<file path="src/rtl/vga_timing_gen.sv">
// ---------------------------------------------------------------------------
// vga_timing_gen
// Raster timing generator. A horizontal/vertical counter pair walks the
// frame on every pixel clock-enable. The decode of each (h,v) position is
// registered into stage 0 and then shifted through DELAY more stages, so the
// outputs can be lined up with downstream pixel-data latency.
// Line layout: active, front porch, sync, back porch. The counter origin is
// the first visible pixel.
//
// Ports
//   clk           system clock
//   rst           synchronous reset, active-high; overrides everything
//   pix_ce_i      pixel clock enable; counters and outputs advance only on it
//   restart_i     synchronous frame restart (genlock); counters go to (0,0)
//   pix_x_o       horizontal coordinate, 0 when blanked
//   pix_y_o       vertical coordinate, 0 when blanked
//   h_sync_o      horizontal sync, HS_POL level when asserted
//   v_sync_o      vertical sync, VS_POL level when asserted
//   draw_active_o 1 inside the visible region
//   line_start_o  one-pixel strobe at h=0 of every line
//   frame_start_o one-pixel strobe at (0,0)
//   draw_end_o    one-pixel strobe at the last visible pixel
//   screen_end_o  one-pixel strobe at the last pixel of the frame
// ---------------------------------------------------------------------------
module vga_timing_gen #(
   parameter int H_ACTIVE = 640,
   parameter int H_FP     = 16,
   parameter int H_SYNC   = 96,
   parameter int H_BP     = 48,
   parameter int V_ACTIVE = 480,
   parameter int V_FP     = 10,
   parameter int V_SYNC   = 2,
   parameter int V_BP     = 33,
   parameter int HS_POL   = 0,
   parameter int VS_POL   = 0,
   parameter int X_W      = 10,
   parameter int Y_W      = 10,
   parameter int DELAY    = 0
) (
   input  logic           clk,
   input  logic           rst,
   input  logic           pix_ce_i,
   input  logic           restart_i,
   output logic [X_W-1:0] pix_x_o,
   output logic [Y_W-1:0] pix_y_o,
   output logic           h_sync_o,
   output logic           v_sync_o,
   output logic           draw_active_o,
   output logic           line_start_o,
   output logic           frame_start_o,
   output logic           draw_end_o,
   output logic           screen_end_o
);

   localparam int H_TOTAL = H_ACTIVE + H_FP + H_SYNC + H_BP;
   localparam int V_TOTAL = V_ACTIVE + V_FP + V_SYNC + V_BP;

   localparam logic [X_W-1:0] H_LAST = X_W'(H_TOTAL - 1);
   localparam logic [Y_W-1:0] V_LAST = Y_W'(V_TOTAL - 1);

   // Idle (deasserted) sync levels; the asserted level is the complement.
   localparam logic HS_IDLE = (HS_POL == 0) ? 1'b1 : 1'b0;
   localparam logic VS_IDLE = (VS_POL == 0) ? 1'b1 : 1'b0;

   if ((2 ** X_W) < H_TOTAL) begin : g_err_x_w
      $error("vga_timing_gen: X_W too narrow for H_TOTAL");
   end
   if ((2 ** Y_W) < V_TOTAL) begin : g_err_y_w
      $error("vga_timing_gen: Y_W too narrow for V_TOTAL");
   end
   if ((DELAY < 0) || (DELAY > 7)) begin : g_err_delay
      $error("vga_timing_gen: DELAY must be 0..7");
   end

   // Sync levels are stored already polarised, so every output is a plain
   // register bit with no logic behind it.
   typedef struct packed {
      logic [X_W-1:0] x;
      logic [Y_W-1:0] y;
      logic           hs;
      logic           vs;
      logic           act;
      logic           ls;
      logic           fs;
      logic           de;
      logic           se;
   } stage_t;

   localparam stage_t STAGE_RST = '{
      x: '0, y: '0, hs: HS_IDLE, vs: VS_IDLE,
      act: 1'b0, ls: 1'b0, fs: 1'b0, de: 1'b0, se: 1'b0
   };

   logic [X_W-1:0] h_q, h_d;
   logic [Y_W-1:0] v_q, v_d;
   logic [31:0]    h_ext_s;
   logic [31:0]    v_ext_s;
   logic           act_s;
   stage_t         stage_d;
   stage_t         pipe_q [DELAY+1];

   // Counter next state: restart beats pix_ce, wrap at the frame totals.
   always_comb begin
      h_d = h_q;
      v_d = v_q;
      if (restart_i) begin
         h_d = '0;
         v_d = '0;
      end else if (pix_ce_i) begin
         if (h_q == H_LAST) begin
            h_d = '0;
            if (v_q == V_LAST) begin
               v_d = '0;
            end else begin
               v_d = v_q + Y_W'(1);
            end
         end else begin
            h_d = h_q + X_W'(1);
            v_d = v_q;
         end
      end else begin
         h_d = h_q;
         v_d = v_q;
      end
   end

   // Decode of the current counter position into the stage-0 word.
   always_comb begin
      h_ext_s    = 32'(h_q);
      v_ext_s    = 32'(v_q);
      act_s      = (h_ext_s < H_ACTIVE) && (v_ext_s < V_ACTIVE);
      stage_d    = STAGE_RST;
      stage_d.x  = act_s ? h_q : '0;
      stage_d.y  = act_s ? v_q : '0;
      stage_d.hs = ((h_ext_s >= H_ACTIVE + H_FP) &&
                    (h_ext_s <  H_ACTIVE + H_FP + H_SYNC)) ? ~HS_IDLE : HS_IDLE;
      stage_d.vs = ((v_ext_s >= V_ACTIVE + V_FP) &&
                    (v_ext_s <  V_ACTIVE + V_FP + V_SYNC)) ? ~VS_IDLE : VS_IDLE;
      stage_d.act = act_s;
      stage_d.ls  = (h_ext_s == 32'd0);
      stage_d.fs  = (h_ext_s == 32'd0) && (v_ext_s == 32'd0);
      stage_d.de  = (h_ext_s == H_ACTIVE - 1) && (v_ext_s == V_ACTIVE - 1);
      stage_d.se  = (h_ext_s == H_TOTAL - 1) && (v_ext_s == V_TOTAL - 1);
   end

   // Position counters.
   always_ff @(posedge clk) begin
      if (rst) begin
         h_q <= '0;
         v_q <= '0;
      end else begin
         h_q <= h_d;
         v_q <= v_d;
      end
   end

   // Output pipeline; restart leaves in-flight words untouched.
   always_ff @(posedge clk) begin
      if (rst) begin
         for (int i = 0; i <= DELAY; i++) begin
            pipe_q[i] <= STAGE_RST;
         end
      end else if (pix_ce_i) begin
         pipe_q[0] <= stage_d;
         for (int i = 1; i <= DELAY; i++) begin
            pipe_q[i] <= pipe_q[i-1];
         end
      end
   end

   assign pix_x_o       = pipe_q[DELAY].x;
   assign pix_y_o       = pipe_q[DELAY].y;
   assign h_sync_o      = pipe_q[DELAY].hs;
   assign v_sync_o      = pipe_q[DELAY].vs;
   assign draw_active_o = pipe_q[DELAY].act;
   assign line_start_o  = pipe_q[DELAY].ls;
   assign frame_start_o = pipe_q[DELAY].fs;
   assign draw_end_o    = pipe_q[DELAY].de;
   assign screen_end_o  = pipe_q[DELAY].se;

endmodule

</file>
<file path="config.mk">
export PLATFORM = asap7
export DESIGN_NAME = vga_timing_gen
export DESIGN_NICKNAME = d
export VERILOG_FILES = /design/src/rtl/vga_timing_gen.sv
export SDC_FILE = /design/constraint.sdc
export NUM_CORES = 1
export LEC_CHECK = 0
export BUFFER_PORTS_ARGS = -buffer_cell BUFx2_ASAP7_75t_R
export CORE_ASPECT_RATIO = 0.75
export CORE_UTILIZATION = 55
export CORNER = BC
export DETAILED_ROUTE_END_ITERATION = 7
export PLACE_DENSITY_LB_ADDON = 0.3
export SLEW_MARGIN = 10
export SYNTH_ARGS = -nofsm -noshare
export SYNTH_HDL_FRONTEND = slang
export SYNTH_SLANG_ARGS = --single-unit
export TNS_END_PERCENT = 10
</file>
<file path="constraint.sdc">
# times in ps, capacitances in fF
create_clock -name clk -period 240 [get_ports clk]
set_input_delay 24 -clock clk [delete_from_list [all_inputs] [get_ports clk]]
set_output_delay 24 -clock clk [all_outputs]
set_load 2 [all_outputs]
</file>
## Word-level counts from Yosys, hierarchy flattened

Memory sizes are Yosys's and may differ from the RTL's.
Index checks and enable logic that the tools add are counted.

- Add/subtract/negate cells: 2
- Magnitude comparators: 6
- Equal/unequal tests: 4
- Mux-type cells: 13
- Reductions and logical operators: 11

Operators by type and width:

| kind | count |
|---|---|
| $mux W10 | 4 |
| $eq A10 B10 Y1 const B | 3 |
| $mux W27 | 1 |
| $reduce_or A27 Y1 | 1 |
| $add A10 B1 Y10 const B | 2 |
| $logic_not A10 Y1 | 2 |
| $lt A10 B10 Y1 const B | 2 |
| $lt A10 B9 Y1 const B | 2 |
| $eq A10 B9 Y1 const B | 1 |
| $ge A10 B10 Y1 const B | 1 |
| $ge A10 B9 Y1 const B | 1 |
| $mux W1 | 8 |
| $logic_and A1 B1 Y1 | 6 |
| $reduce_and A2 Y1 | 1 |
| $reduce_or A2 Y1 | 1 |

- Register bits after elaboration: 20
- Bits in writable memories: 27
- Input port bits: 4
- Output and inout port bits: 27
- Word-level logic and storage cells: 39
- Memories: 1

Memories:

| name | depth | width | read ports | clocked after memory_dff | write ports | line | RTL |
|---|---|---|---|---|---|---|---|
| pipe_q | 1 | 27 | 1 | 0 | 1 | 100 | `stage_t pipe_q [DELAY+1];` |

## Depth between registers and ports, before layout

Gate-level depths: netlist of the first run.

- Depth after elaboration: 5
- Gate-level depth with buffers: 6
- Gate-level depth less buffers: 4

## Worst setup path before layout of the first run

OpenSTA, ideal clock, no wires.

- Path kind: register to register
- From: register h_q[2]
- To: register v_q[7]
- Library setup time: 7.1 ps
- Arrival: 173.7 ps
- Required time: 232.9 ps
- Path slack: 59.3 ps
- Cell stages (with the launch flop): 7
- Period minus slack after synthesis: 180.7 ps
- Cell sequence: DFFHQNx1 > BUFx6f > OR3x1 > OR4x1 > BUFx6f > OR5x1 > AO21x2

- Cells in the longest elaborated chain, start to end: 2

RTL lines:

| item | line | RTL |
|---|---|---|
| start, declared | 94 | `logic [X_W-1:0] h_q, h_d;` |
| start signal, assigned | 149 | `h_q <= '0;` |
| start signal, assigned | 152 | `h_q <= h_d;` |
| $eq A10 B10 Y1 | 110 | `if (h_q == H_LAST) begin` |
| $reduce_and A2 Y1 (no line) | -- |  |
| end signal, assigned | 153 | `v_q <= v_d;` |
| end, declared | 95 | `logic [Y_W-1:0] v_q, v_d;` |

Every way passes these cells.
A chain may end at the register's enable or synchronous reset.

## Final worst setup path of the first run

- From: register h_q[1]
- To: register v_q[7]

The elaborated chain is that of the path after synthesis.

==> impl_results.md, run 1 <==
* Outcome: completed
* Number of global-route vias before repair at 2004
* Iteration-0 DRC Markers at 33
* Pwr/cell area at 13270 mW/mm^2
* Setup CP Type: reg -> reg
* Crit. End Element: flip-flop
* Die Area at 93.28 sq um
* Filler Cells Inserted at 301
* Slew Limit Fails at 0
* Reg2reg start: h_q[1]
* Worst min-delay path startpoint: pix_ce_i
* Synthesized-area fraction occupied by adder cells at 0%
* Cell depth of the worst flop-to-flop path at 4
* Port bufs at 30
* Worst EP arrival at 245 ps
* DP Area at 34.60 sq um
* GP Congestion at 0.5184
* Yosys warnings at 1
* M2 Use GR at 20.44%
* H-tree depth at 2
* M3 wire len at 253 um
* Synth Register Bits at 47
* Tmin final at 203.6 ps
* Rel. slew slack at 79.94%
* FP Rows at 24
* RSZ-0062 raised after global routing: false
* Static Leakage at 21.27 nW
* Main combinational cell family by area after synthesis: simple AND/OR/NAND/NOR gates
* Vias/cell at 7.158
* Nets at 272
* # DRC at 0
* Clock skew at 4.327 ps
* Drt wl/cell at 1.883 um
* Setup WS pre-CTS at 38.22 ps
* DR vias at 2269
* Post-synthesis sequential area ratio at 42.67%
* Yosys cell types at 33
* Core area at 56.69 sq um
* M3 Use GR at 13.47%
* Worst EP required at 282 ps
* Sinks on Clock Net at 47
* Reg-to-reg slack, setup at 36 ps
* Maximum fanout along the worst path at 10
* Hold Path Class: in -> reg
* Nature of the critical path startpoint: flip-flop
* Global Route Usage Sum at 7.972%
* WL M2 at 242 um
* Max Cap Viol at 0
* FFs w/ async S/R, synth at 0%
* CTS tree: done
* Starting Density at 56.66%
* DPL Wire Length at 441.6 um
* Post-route cell area at 35.33 sq um
* Post-synthesis cell count at 242
* Post-synthesis compound-gate area fraction at 20.43%
* RR Endpoint: v_q[7]
* Post-route ant nets at 0
* Clk pin slew, worst setup/hold paths at 32 ps
* DRT Wirelength at 597 um
* CTS root buffer: BUFx2
* Tightest Pin Transition at 64.18 ps
* Largest net degree at the start of global routing at 16
* Worst Setup Slack, final at 36.40 ps
* Gr ovfl total at 0
* Post-Syn Area at 32.12 sq um
* Tcrit/Tclk final at 84.83%
* M4 wire len at 90 um
* Die X at 10.82 um
* Syn nets at 246
* Post-Route Setup TNS at 0 ps
* Syn avg cell area at 0.1327 sq um
* Share of layout cells above drive strength 1 at 30.48%
* GRT Max-Usage Layer: M2
* Total CTS buffers at 5
* Hold Fails Final Rpt at 0
* I/O pins at 31
* Most used DFF post-synth: DFFHQNx1
* Setup-failing EPs final at 0
* Hold Path Cell Cnt at 2
* TritonRoute pass-1 iters at 4
* Fmax at 4912 MHz
* Antenna diodes at 0
* Worst-skew pair later-pin latency at 42 ps
* Die extent in y at 8.618 um
* Max IR drop VDD at 3.431 mV
* Simple-gate share of the synthesized area at 23.79%
* Hold endpoint: h_q[0]
* # resized after CTS at 0
* Global-route wire length before repair at 953 um
* Final hold slack at 4.176 ps
* M4 Use GR at 3.662%
* Maximum clock path buffer count at 2
* Layout overhead on the synthesized area at 9.985%
* XOR/XNOR share of the synthesized area at 1.498%
cell type report:
| type | instances | area, sq um | share of cell area, % |
|---|---|---|---|
| clock buffer | 7 | 0.5540 | 1.568 |
| timing repair buffer | 38 | 2.872 | 8.130 |
| inverter | 46 | 2.012 | 5.695 |
| tap | 48 | 1.400 | 3.962 |
| multi-input combinational | 130 | 14.68 | 41.56 |
| clock inverter | 1 | 0.1021 | 0.2889 |
| sequential | 47 | 13.71 | 38.79 |
placed cells by master (no fill, tap or decap), types with 7 or more instances in the layout:
cell type / netlist / routed
AND3x1: 13 / 13
AND4x1: 9 / 9
NOR2x1: 9 / 9
AO32x1: 15 / 15
OR3x1: 9 / 9
BUFx2: 14 / 37
OR4x1: 9 / 9
DFFHQNx1: 47 / 47
OA21x2: 8 / 8
BUFx3: 1 / 7
INVx1: 46 / 46
flip-flops by register name, summed over array words and instances (netlist names):
signal	count
pipe_q	27
v_q	10
h_q	10
synthesized netlist by cell type, types with 5 or more instances:
master    instances  area [sq um]
AND2x2            6        0.5249
AND3x1           13         1.137
AND4x1            9        0.9185
AO31x2            5         1.166
AO32x1           15         1.750
BUFx2            14         1.021
DFFHQNx1         47         13.71
INVx1            46         2.012
NOR2x1            9        0.7873
OA21x2            8        0.8165
OAI21x1           5        0.5832
OAI22x1           6        0.8748
OR2x2             5        0.4374
OR3x1             9        0.7873
OR4x1             9        0.9185
OR5x1             6        0.6998
cells by family (layout without fill, tap and decap cells):
kind of cell              count (synthesis)  count (layout)
AOI/OAI and AO/OA                        49              49
DFF                                      47              47
and+or+nand+nor                          78              78
buffers and inverters                    65              92
xor gates and xnor gates                  3               3
per-stage QoR:
stage                     utilization, %  instances  total power, W
after global placement             61.03        308       0.0003328
after global routing               62.32        317       0.0004776
final                              62.32        317       0.0004687
after detailed placement           61.03        308       0.0003328
after floorplan                        -        242       0.0003284
after CTS                          62.32        317       0.0004707
report_power, final:
part | switching, W | leakage, nW | total [W] | internal, W
registers | 0.000000928 | 7.65 | 0.000297 | 0.000296
logic | 0.0000158 | 13.2 | 0.0000249 | 0.00000905
clock network | 0.0000996 | 0.429 | 0.000147 | 0.0000476
worst max-delay path: stages, from the launching register on:
cell      delay [ps]
DFFHQNx1          59
OR3x1             34
OR4x1             50
OR5x1             40
AO21x2            19
routing by layer:
metal	up-vias	part of all wire (%)
M1	899	-
M2	1210	41
M3	141	42
M4	19	15
M5	0	1.8
M6	0	0
M7	-	0
timing repair:
action / in CTS / in global routing
hold buffers: 1 / 0
setup buffers: 0 / 0
endpoints found under the hold margin: 1 / 0
how the worst max path moves through the flow:
stage                start     end  slack [ps]  depth (start not counted)
floorplan           h_q[2]  v_q[7]          59                          6
global placement    h_q[1]  v_q[7]          40                          4
detailed placement  h_q[1]  v_q[7]          38                          4
CTS                 h_q[1]  v_q[7]          38                          4
global route        h_q[1]  v_q[7]          32                          4
finish              h_q[1]  v_q[7]          36                          4
No activity file was read; power rests on OpenSTA's default activity.
==> run 2: changes to the inputs <==
clock period = 198 ps   (was 240 ps; I/O delays follow)
==> run 2 against run 1 <==
Worst hold slack worse by 1.3 ps. Critical path depth is 1 higher. Register-to-register slack worse by 20 ps. Sequential power is 21% higher. Clock power is 32% higher. Utilization is 1.8 points higher. Clock skew is 0.75 ps lower. Critical endpoint is now v_q[1]. Cell count is 3.2% higher. Design area is 2.8% higher. Highest routed layer unchanged. Total power is 25% higher. Via count is 1.4% higher.
==> impl_results.md, run 2 (same netlist as run 1, synthesis figures left out) <==
* Outcome: completed
* Top Registers: pipe_q x27, h_q x10, v_q x10
* Worst path cell trace: OR3x1 -> OR4x1 -> BUFx3 -> OR4x1 -> AND3x1
* Highest routed layer: M5
* Worst EP arrival at 223 ps
* Sw Ratio at 22.78%
* Clock skew at 3.582 ps
* Die Area at 93.28 sq um
* Slew Limit Fails at 0
* Die X at 10.82 um
* Rel. slew slack at 80.25%
* Clock power share at 33.2%
* Int Pwr at 0.0004510 W
* Starting Density at 56.66%
* H-tree depth at 2
* Fmax at 5499 MHz
* Maximum clock path buffer count at 2
* RSZ-0062 raised after global routing: false
* Setup WS pre-CTS at 16.69 ps
* Antenna diodes at 0
* Cell depth of the worst flop-to-flop path at 5
* Post-Layout Cell Count at 327
* Global-route wire length before repair at 970 um
* Die extent in y at 8.618 um
* Worst Setup Slack, final at 16.15 ps
* Maximum fanout along the worst path at 6
* DRT Wirelength at 606 um
* Worst-skew pair later-pin latency at 41 ps
* Logic pwr share at 5.3%
* Global Route Usage Sum at 8.187%
* Hold Path Cell Cnt at 3
* Hold Path Class: in -> reg
* Nature of the critical path startpoint: flip-flop
* Gr ovfl total at 0
* Drt wl/cell at 1.853 um
* Tcrit/Tclk final at 91.84%
* Number of global-route vias before repair at 2100
* Iteration-0 DRC Markers at 59
* Overall Power at 0.0005842 W
* Reg-to-reg slack, setup at 16 ps
* Post-Route Setup TNS at 0 ps
* Setup-failing EPs final at 0
* Layout overhead on the synthesized area at 13.12%
* Total CTS buffers at 5
* Share of layout cells above drive strength 1 at 32.97%
* Clk pin slew, worst setup/hold paths at 30 ps
* Flop pwr share at 61.5%
* # DRC at 0
* DR vias at 2300
* DPL Wire Length at 470.8 um
* Post-route ant nets at 0
* Worst path max stage delay at 50 ps
* Pwr/cell area at 16080 mW/mm^2
* Sinks on Clock Net at 47
* Max IR drop VDD at 3.191 mV
* Max Cap Viol at 0
* Most frequent CP cell: OR4x1
* Tightest Pin Transition at 63.19 ps
* Hold Fails Final Rpt at 0
* GP Congestion at 0.5382
* Static Leakage at 22.93 nW
* Vias/cell at 7.034
* Crit. End Element: flip-flop
* Commonest non-fill, non-tap cells in the layout: 47 x DFFHQNx1, 46 x INVx1, 39 x BUFx2, 15 x AO32x1, 15 x BUFx3
* FP Rows at 24
* Post-route cell area at 36.33 sq um
* Largest register FFs at 27
* WL M2 at 249 um
* Placed Cells at 317
* DP Area at 35.44 sq um
* Post-CTS setup buffer count at 0
* Switching Power at 0.0001331 W
* M4 wire len at 87 um
* Tmin final at 181.9 ps
* CTS root buffer: BUFx2
* Core area at 56.69 sq um
* Setup CP Type: reg -> reg
* TritonRoute pass-1 iters at 2
* Biggest register: pipe_q
* Port bufs at 30
* CTS tree: done
* M3 wire len at 259 um
* Largest net degree at the start of global routing at 16
* I/O pins at 31
* Nets at 282
* Worst EP required at 239 ps
* Slowest CP cell: DFFHQNx1
* Commonest non-fill, non-tap cell in the layout: DFFHQNx1
## run 2: cell count changes in the layout (fill, tap and decap cells not counted), sizes merged
cell  before  now
INV       47   46
BUF       45   56
## run 2: worst paths after layout
kind / from / endpoint
worst max-delay path: h_q[3] / v_q[1]
worst min register to register: pipe_q[0][1] / pipe_q[0][1]
worst min-delay path: rst / pipe_q[0][0]
worst max register to register: h_q[3] / v_q[1]
## run 2: timing repair
item	CTS	global route
resized for setup	0	0
endpoints found under the hold margin	1	1
hold buffers	1	1
## run 2: power groups by stage
stage | clock [W] | combinational [W] | sequential (W)
floorplan | 0 | 0.0000248 | 0.000373
global placement | 0 | 0.0000299 | 0.000374
detailed placement | 0 | 0.0000299 | 0.000374
CTS | 0.000195 | 0.0000305 | 0.000359
global route | 0.000205 | 0.0000323 | 0.000360
finish | 0.000194 | 0.0000309 | 0.000359
## run 2: cell type report
cell class / count / area, sq um
multi-input combinational: 130 / 14.68
tap: 48 / 1.400
timing repair buffer: 48 / 3.791
clock buffer: 8 / 0.7436
fill: 297 / 20.35
inverter: 46 / 2.012
sequential: 47 / 13.71
## run 2: metrics by stage
| stage | hold slack (ps) | util [%] |
|---|---|---|
| after floorplan | 33.72 | - |
| after global placement | 35.07 | 62.53 |
| after detailed placement | 35.13 | 62.53 |
| after CTS | 0.04575 | 63.97 |
| after global routing | 1.663 | 64.09 |
| final | 2.895 | 64.09 |
## run 2: per-layer routing
metal  vias up  global-route usage, %
M1         919                      -
M2        1197                  20.63
M3         168                  13.94
M4          16                  4.154
M5           0                  1.649
M6           0                      0
M7           -                      0
## run 2: worst max-delay path, delay by kind of cell, from the launching register on
family,cells,cell delay [ps]
and+or+nand+nor,4,108
buffers and inverters,1,23
DFF,1,50
==> run 3: changes to the inputs <==
ABC_AREA = 1   (was unset)
CELL_PAD_IN_SITES_DETAIL_PLACEMENT = 1   (was unset)
CELL_PAD_IN_SITES_GLOBAL_PLACEMENT = 1   (was unset)
CORE_UTILIZATION = 47   (was 55)
==> run 3 against run 2 <==
Via count decreased by 2.3%. Sequential power about the same. Cell count increased by 11%. Synthesized cell count increased by 9.1%. Clock power decreased by 8%. Sequential share of layout area decreased by 3.6 points. Highest routed layer unchanged.
==> impl_results.md, run 3 <==
* Vias/cell at 6.207
* Crit. End Element: flip-flop
* Count leader, synth: DFFHQNx1
* Final hold slack at 4.381 ps
* Core area at 72.43 sq um
* Tcrit/Tclk final at 94.32%
* Yosys warnings at 1
* M2 Use GR at 18.92%
* Filler Cells Inserted at 545
* Post-synthesis compound-gate area fraction at 19.75%
* # resized after CTS at 0
* Top Registers: pipe_q x27, h_q x10, v_q x10
* Hold Path Cell Cnt at 3
* Hold Fails Final Rpt at 0
* Pwr/cell area at 14460 mW/mm^2
* Worst setup path end: v_q[6]
* Yosys cell types at 30
* Hold Path Class: in -> reg
* FFs w/ async S/R, synth at 0%
* Post-Route Setup TNS at 0 ps
* Static Leakage at 24.11 nW
* Main combinational cell family by area after synthesis: simple AND/OR/NAND/NOR gates
* Slowest CP cell: DFFHQNx1
* Most used DFF post-synth: DFFHQNx1
* Synth cell count leaders: 47 x DFFHQNx1, 44 x INVx1, 27 x NOR2x1
* Tmin final at 186.8 ps
* Rel. slew slack at 81.72%
* DP Area at 39.35 sq um
* Gr ovfl total at 0
* Cell depth of the worst flop-to-flop path at 6
* Syn avg cell area at 0.1339 sq um
* Crit. Startpoint: h_q[0]
* H-tree depth at 2
* Tightest Pin Transition at 58.49 ps
* Starting Density at 48.81%
* Nature of the critical path startpoint: flip-flop
* Maximum clock path buffer count at 2
* Clock skew at 4.277 ps
* DRT Wirelength at 651 um
* Post-synthesis sequential area ratio at 38.76%
* GRT Max-Usage Layer: M2
* Die extent in y at 9.511 um
* Post-Layout Cell Count at 362
* Worst EP required at 227 ps
* Synthesized-area fraction occupied by adder cells at 0%
* Reg2reg start: h_q[0]
* GP Congestion at 0.5290
* Nets at 311
* Outcome: completed
* Biggest register: pipe_q
* Slew Limit Fails at 0
* Synth Register Bits at 47
* Worst-skew pair later-pin latency at 41 ps
* Worst path max stage delay at 47 ps
* XOR/XNOR share of the synthesized area at 2.268%
* TritonRoute pass-1 iters at 3
* DR vias at 2247
* Overall Power at 0.0005807 W
* Post-synthesis cell count at 264
* FP Rows at 27
* Antenna diodes at 0
* Layout overhead on the synthesized area at 13.61%
* Fmax at 5355 MHz
* Reg-to-reg slack, setup at 11 ps
* Post-Syn Area at 35.36 sq um
* I/O pins at 31
* Die X at 12.02 um
* Post-route ant nets at 0
* Total CTS buffers at 5
* Placed Cells at 352
* Synth top area share at 38.76%
* M3 Use GR at 13.48%
* Number of global-route vias before repair at 2316
* M4 Use GR at 2.297%
* Largest net degree at the start of global routing at 22
* Setup-failing EPs final at 0
* Sinks on Clock Net at 47
* Global Route Usage Sum at 7.502%
* Share of layout cells above drive strength 1 at 31.82%
* RSZ-0062 raised after global routing: false
* Port bufs at 30
* Global-route wire length before repair at 1.092 mm
* CTS tree: done
* DPL Wire Length at 505.2 um
* Max Cap Viol at 0
* Syn nets at 268
* Largest register FFs at 27
* Maximum fanout along the worst path at 7
* Post-route cell area at 40.17 sq um
* Clk pin slew, worst setup/hold paths at 31 ps
* Setup CP Type: reg -> reg
* Iteration-0 DRC Markers at 33
* Worst EP arrival at 216 ps
* Die Area at 114.3 sq um
* Max IR drop VDD at 4.246 mV
* Drt wl/cell at 1.798 um
* RR Endpoint: v_q[6]
* Worst path cell trace: BUFx3 -> NOR2x2 -> NAND3x1 -> NOR3x1 -> OR2x2 -> AOI21x1
* Simple-gate share of the synthesized area at 29.61%
* # DRC at 0
* Commonest non-fill, non-tap cells in the layout: 47 x DFFHQNx1, 44 x INVx1, 38 x BUFx2, 27 x NOR2x1, 20 x OAI22x1
* Largest cells by area after synthesis: DFFHQNx1 39%, OAI22x1 8.2%, NOR2x1 6.7%
* Dominant cell type by area after synthesis: DFFHQNx1
* CTS root buffer: BUFx2
* Commonest non-fill, non-tap cell in the layout: DFFHQNx1
## run 3: changes by cell type in the layout (fill, tap and decap cells not counted), sizes merged, moves of 6 or more
cell,before,now
OR3,9,0
NOR2,9,35
OR5,6,0
AND4,10,4
OAI21,5,12
OR4,11,3
AO32,15,0
AOI21,2,14
OAI22,6,20
NAND2,4,21
## run 3: what timing repair did
action                                 in CTS  in global routing
hold buffers                                2                  0
setup buffers                               0                  0
endpoints found under the hold margin       1                  0
## run 3: metal layers
| metal | vias to the layer above | share of wire, % | wire length (um) |
|---|---|---|---|
| M7 | - | 0 | 0 |
| M6 | 0 | 0 | 0 |
| M5 | 0 | 2.0 | 13 |
| M4 | 17 | 7.2 | 47 |
| M3 | 78 | 44 | 284 |
| M2 | 1226 | 47 | 305 |
| M1 | 926 | - | - |
## run 3: power breakdown
part           switching, W  total [W]  internal [W]
logic             0.0000282  0.0000411     0.0000128
clock network      0.000114   0.000179     0.0000650
registers        0.00000196   0.000360      0.000358
## run 3: cell type report
cell class                 count  area, sq um  share of cell area [%]
tap                           54        1.575                   3.920
timing repair buffer          47        3.703                   9.220
sequential                    47        13.71                   34.12
multi-input combinational    157        18.25                   45.44
clock buffer                   8       0.6707                   1.670
inverter                      49        2.260                   5.626
## run 3: how the worst min path moves through the flow
stage | start | to
3_3_place_gp | rst | pipe_q[0][0]
5_1_grt | pix_ce_i | h_q[1]
2_1_floorplan | rst | pipe_q[0][0]
3_5_place_dp | rst | pipe_q[0][0]
6_report | pix_ce_i | h_q[1]
4_1_cts | pix_ce_i | h_q[1]
## run 3: cells by family after synthesis
| family | after synthesis |
|---|---|
| AO/OA/AOI/OAI | 56 |
| XOR/XNOR | 5 |
| buffers and inverters | 60 |
| flip-flops | 47 |
| AND/OR/NAND/NOR | 96 |
## run 3: critical path: cells and delay by family (launching register included)
| family | cells | cell delay (ps) |
|---|---|---|
| flops | 1 | 47 |
| simple gates | 4 | 95 |
| compound gates | 1 | 9 |
| buf+inv | 1 | 21 |
## run 3: metrics by stage
step	setup WS [ps]	util, %
6_report	11.24	55.45
3_3_place_gp	21.39	54.33
4_1_cts	13.29	55.45
5_1_grt	7.279	55.45
2_1_floorplan	17.27	-
3_5_place_dp	18.72	54.33
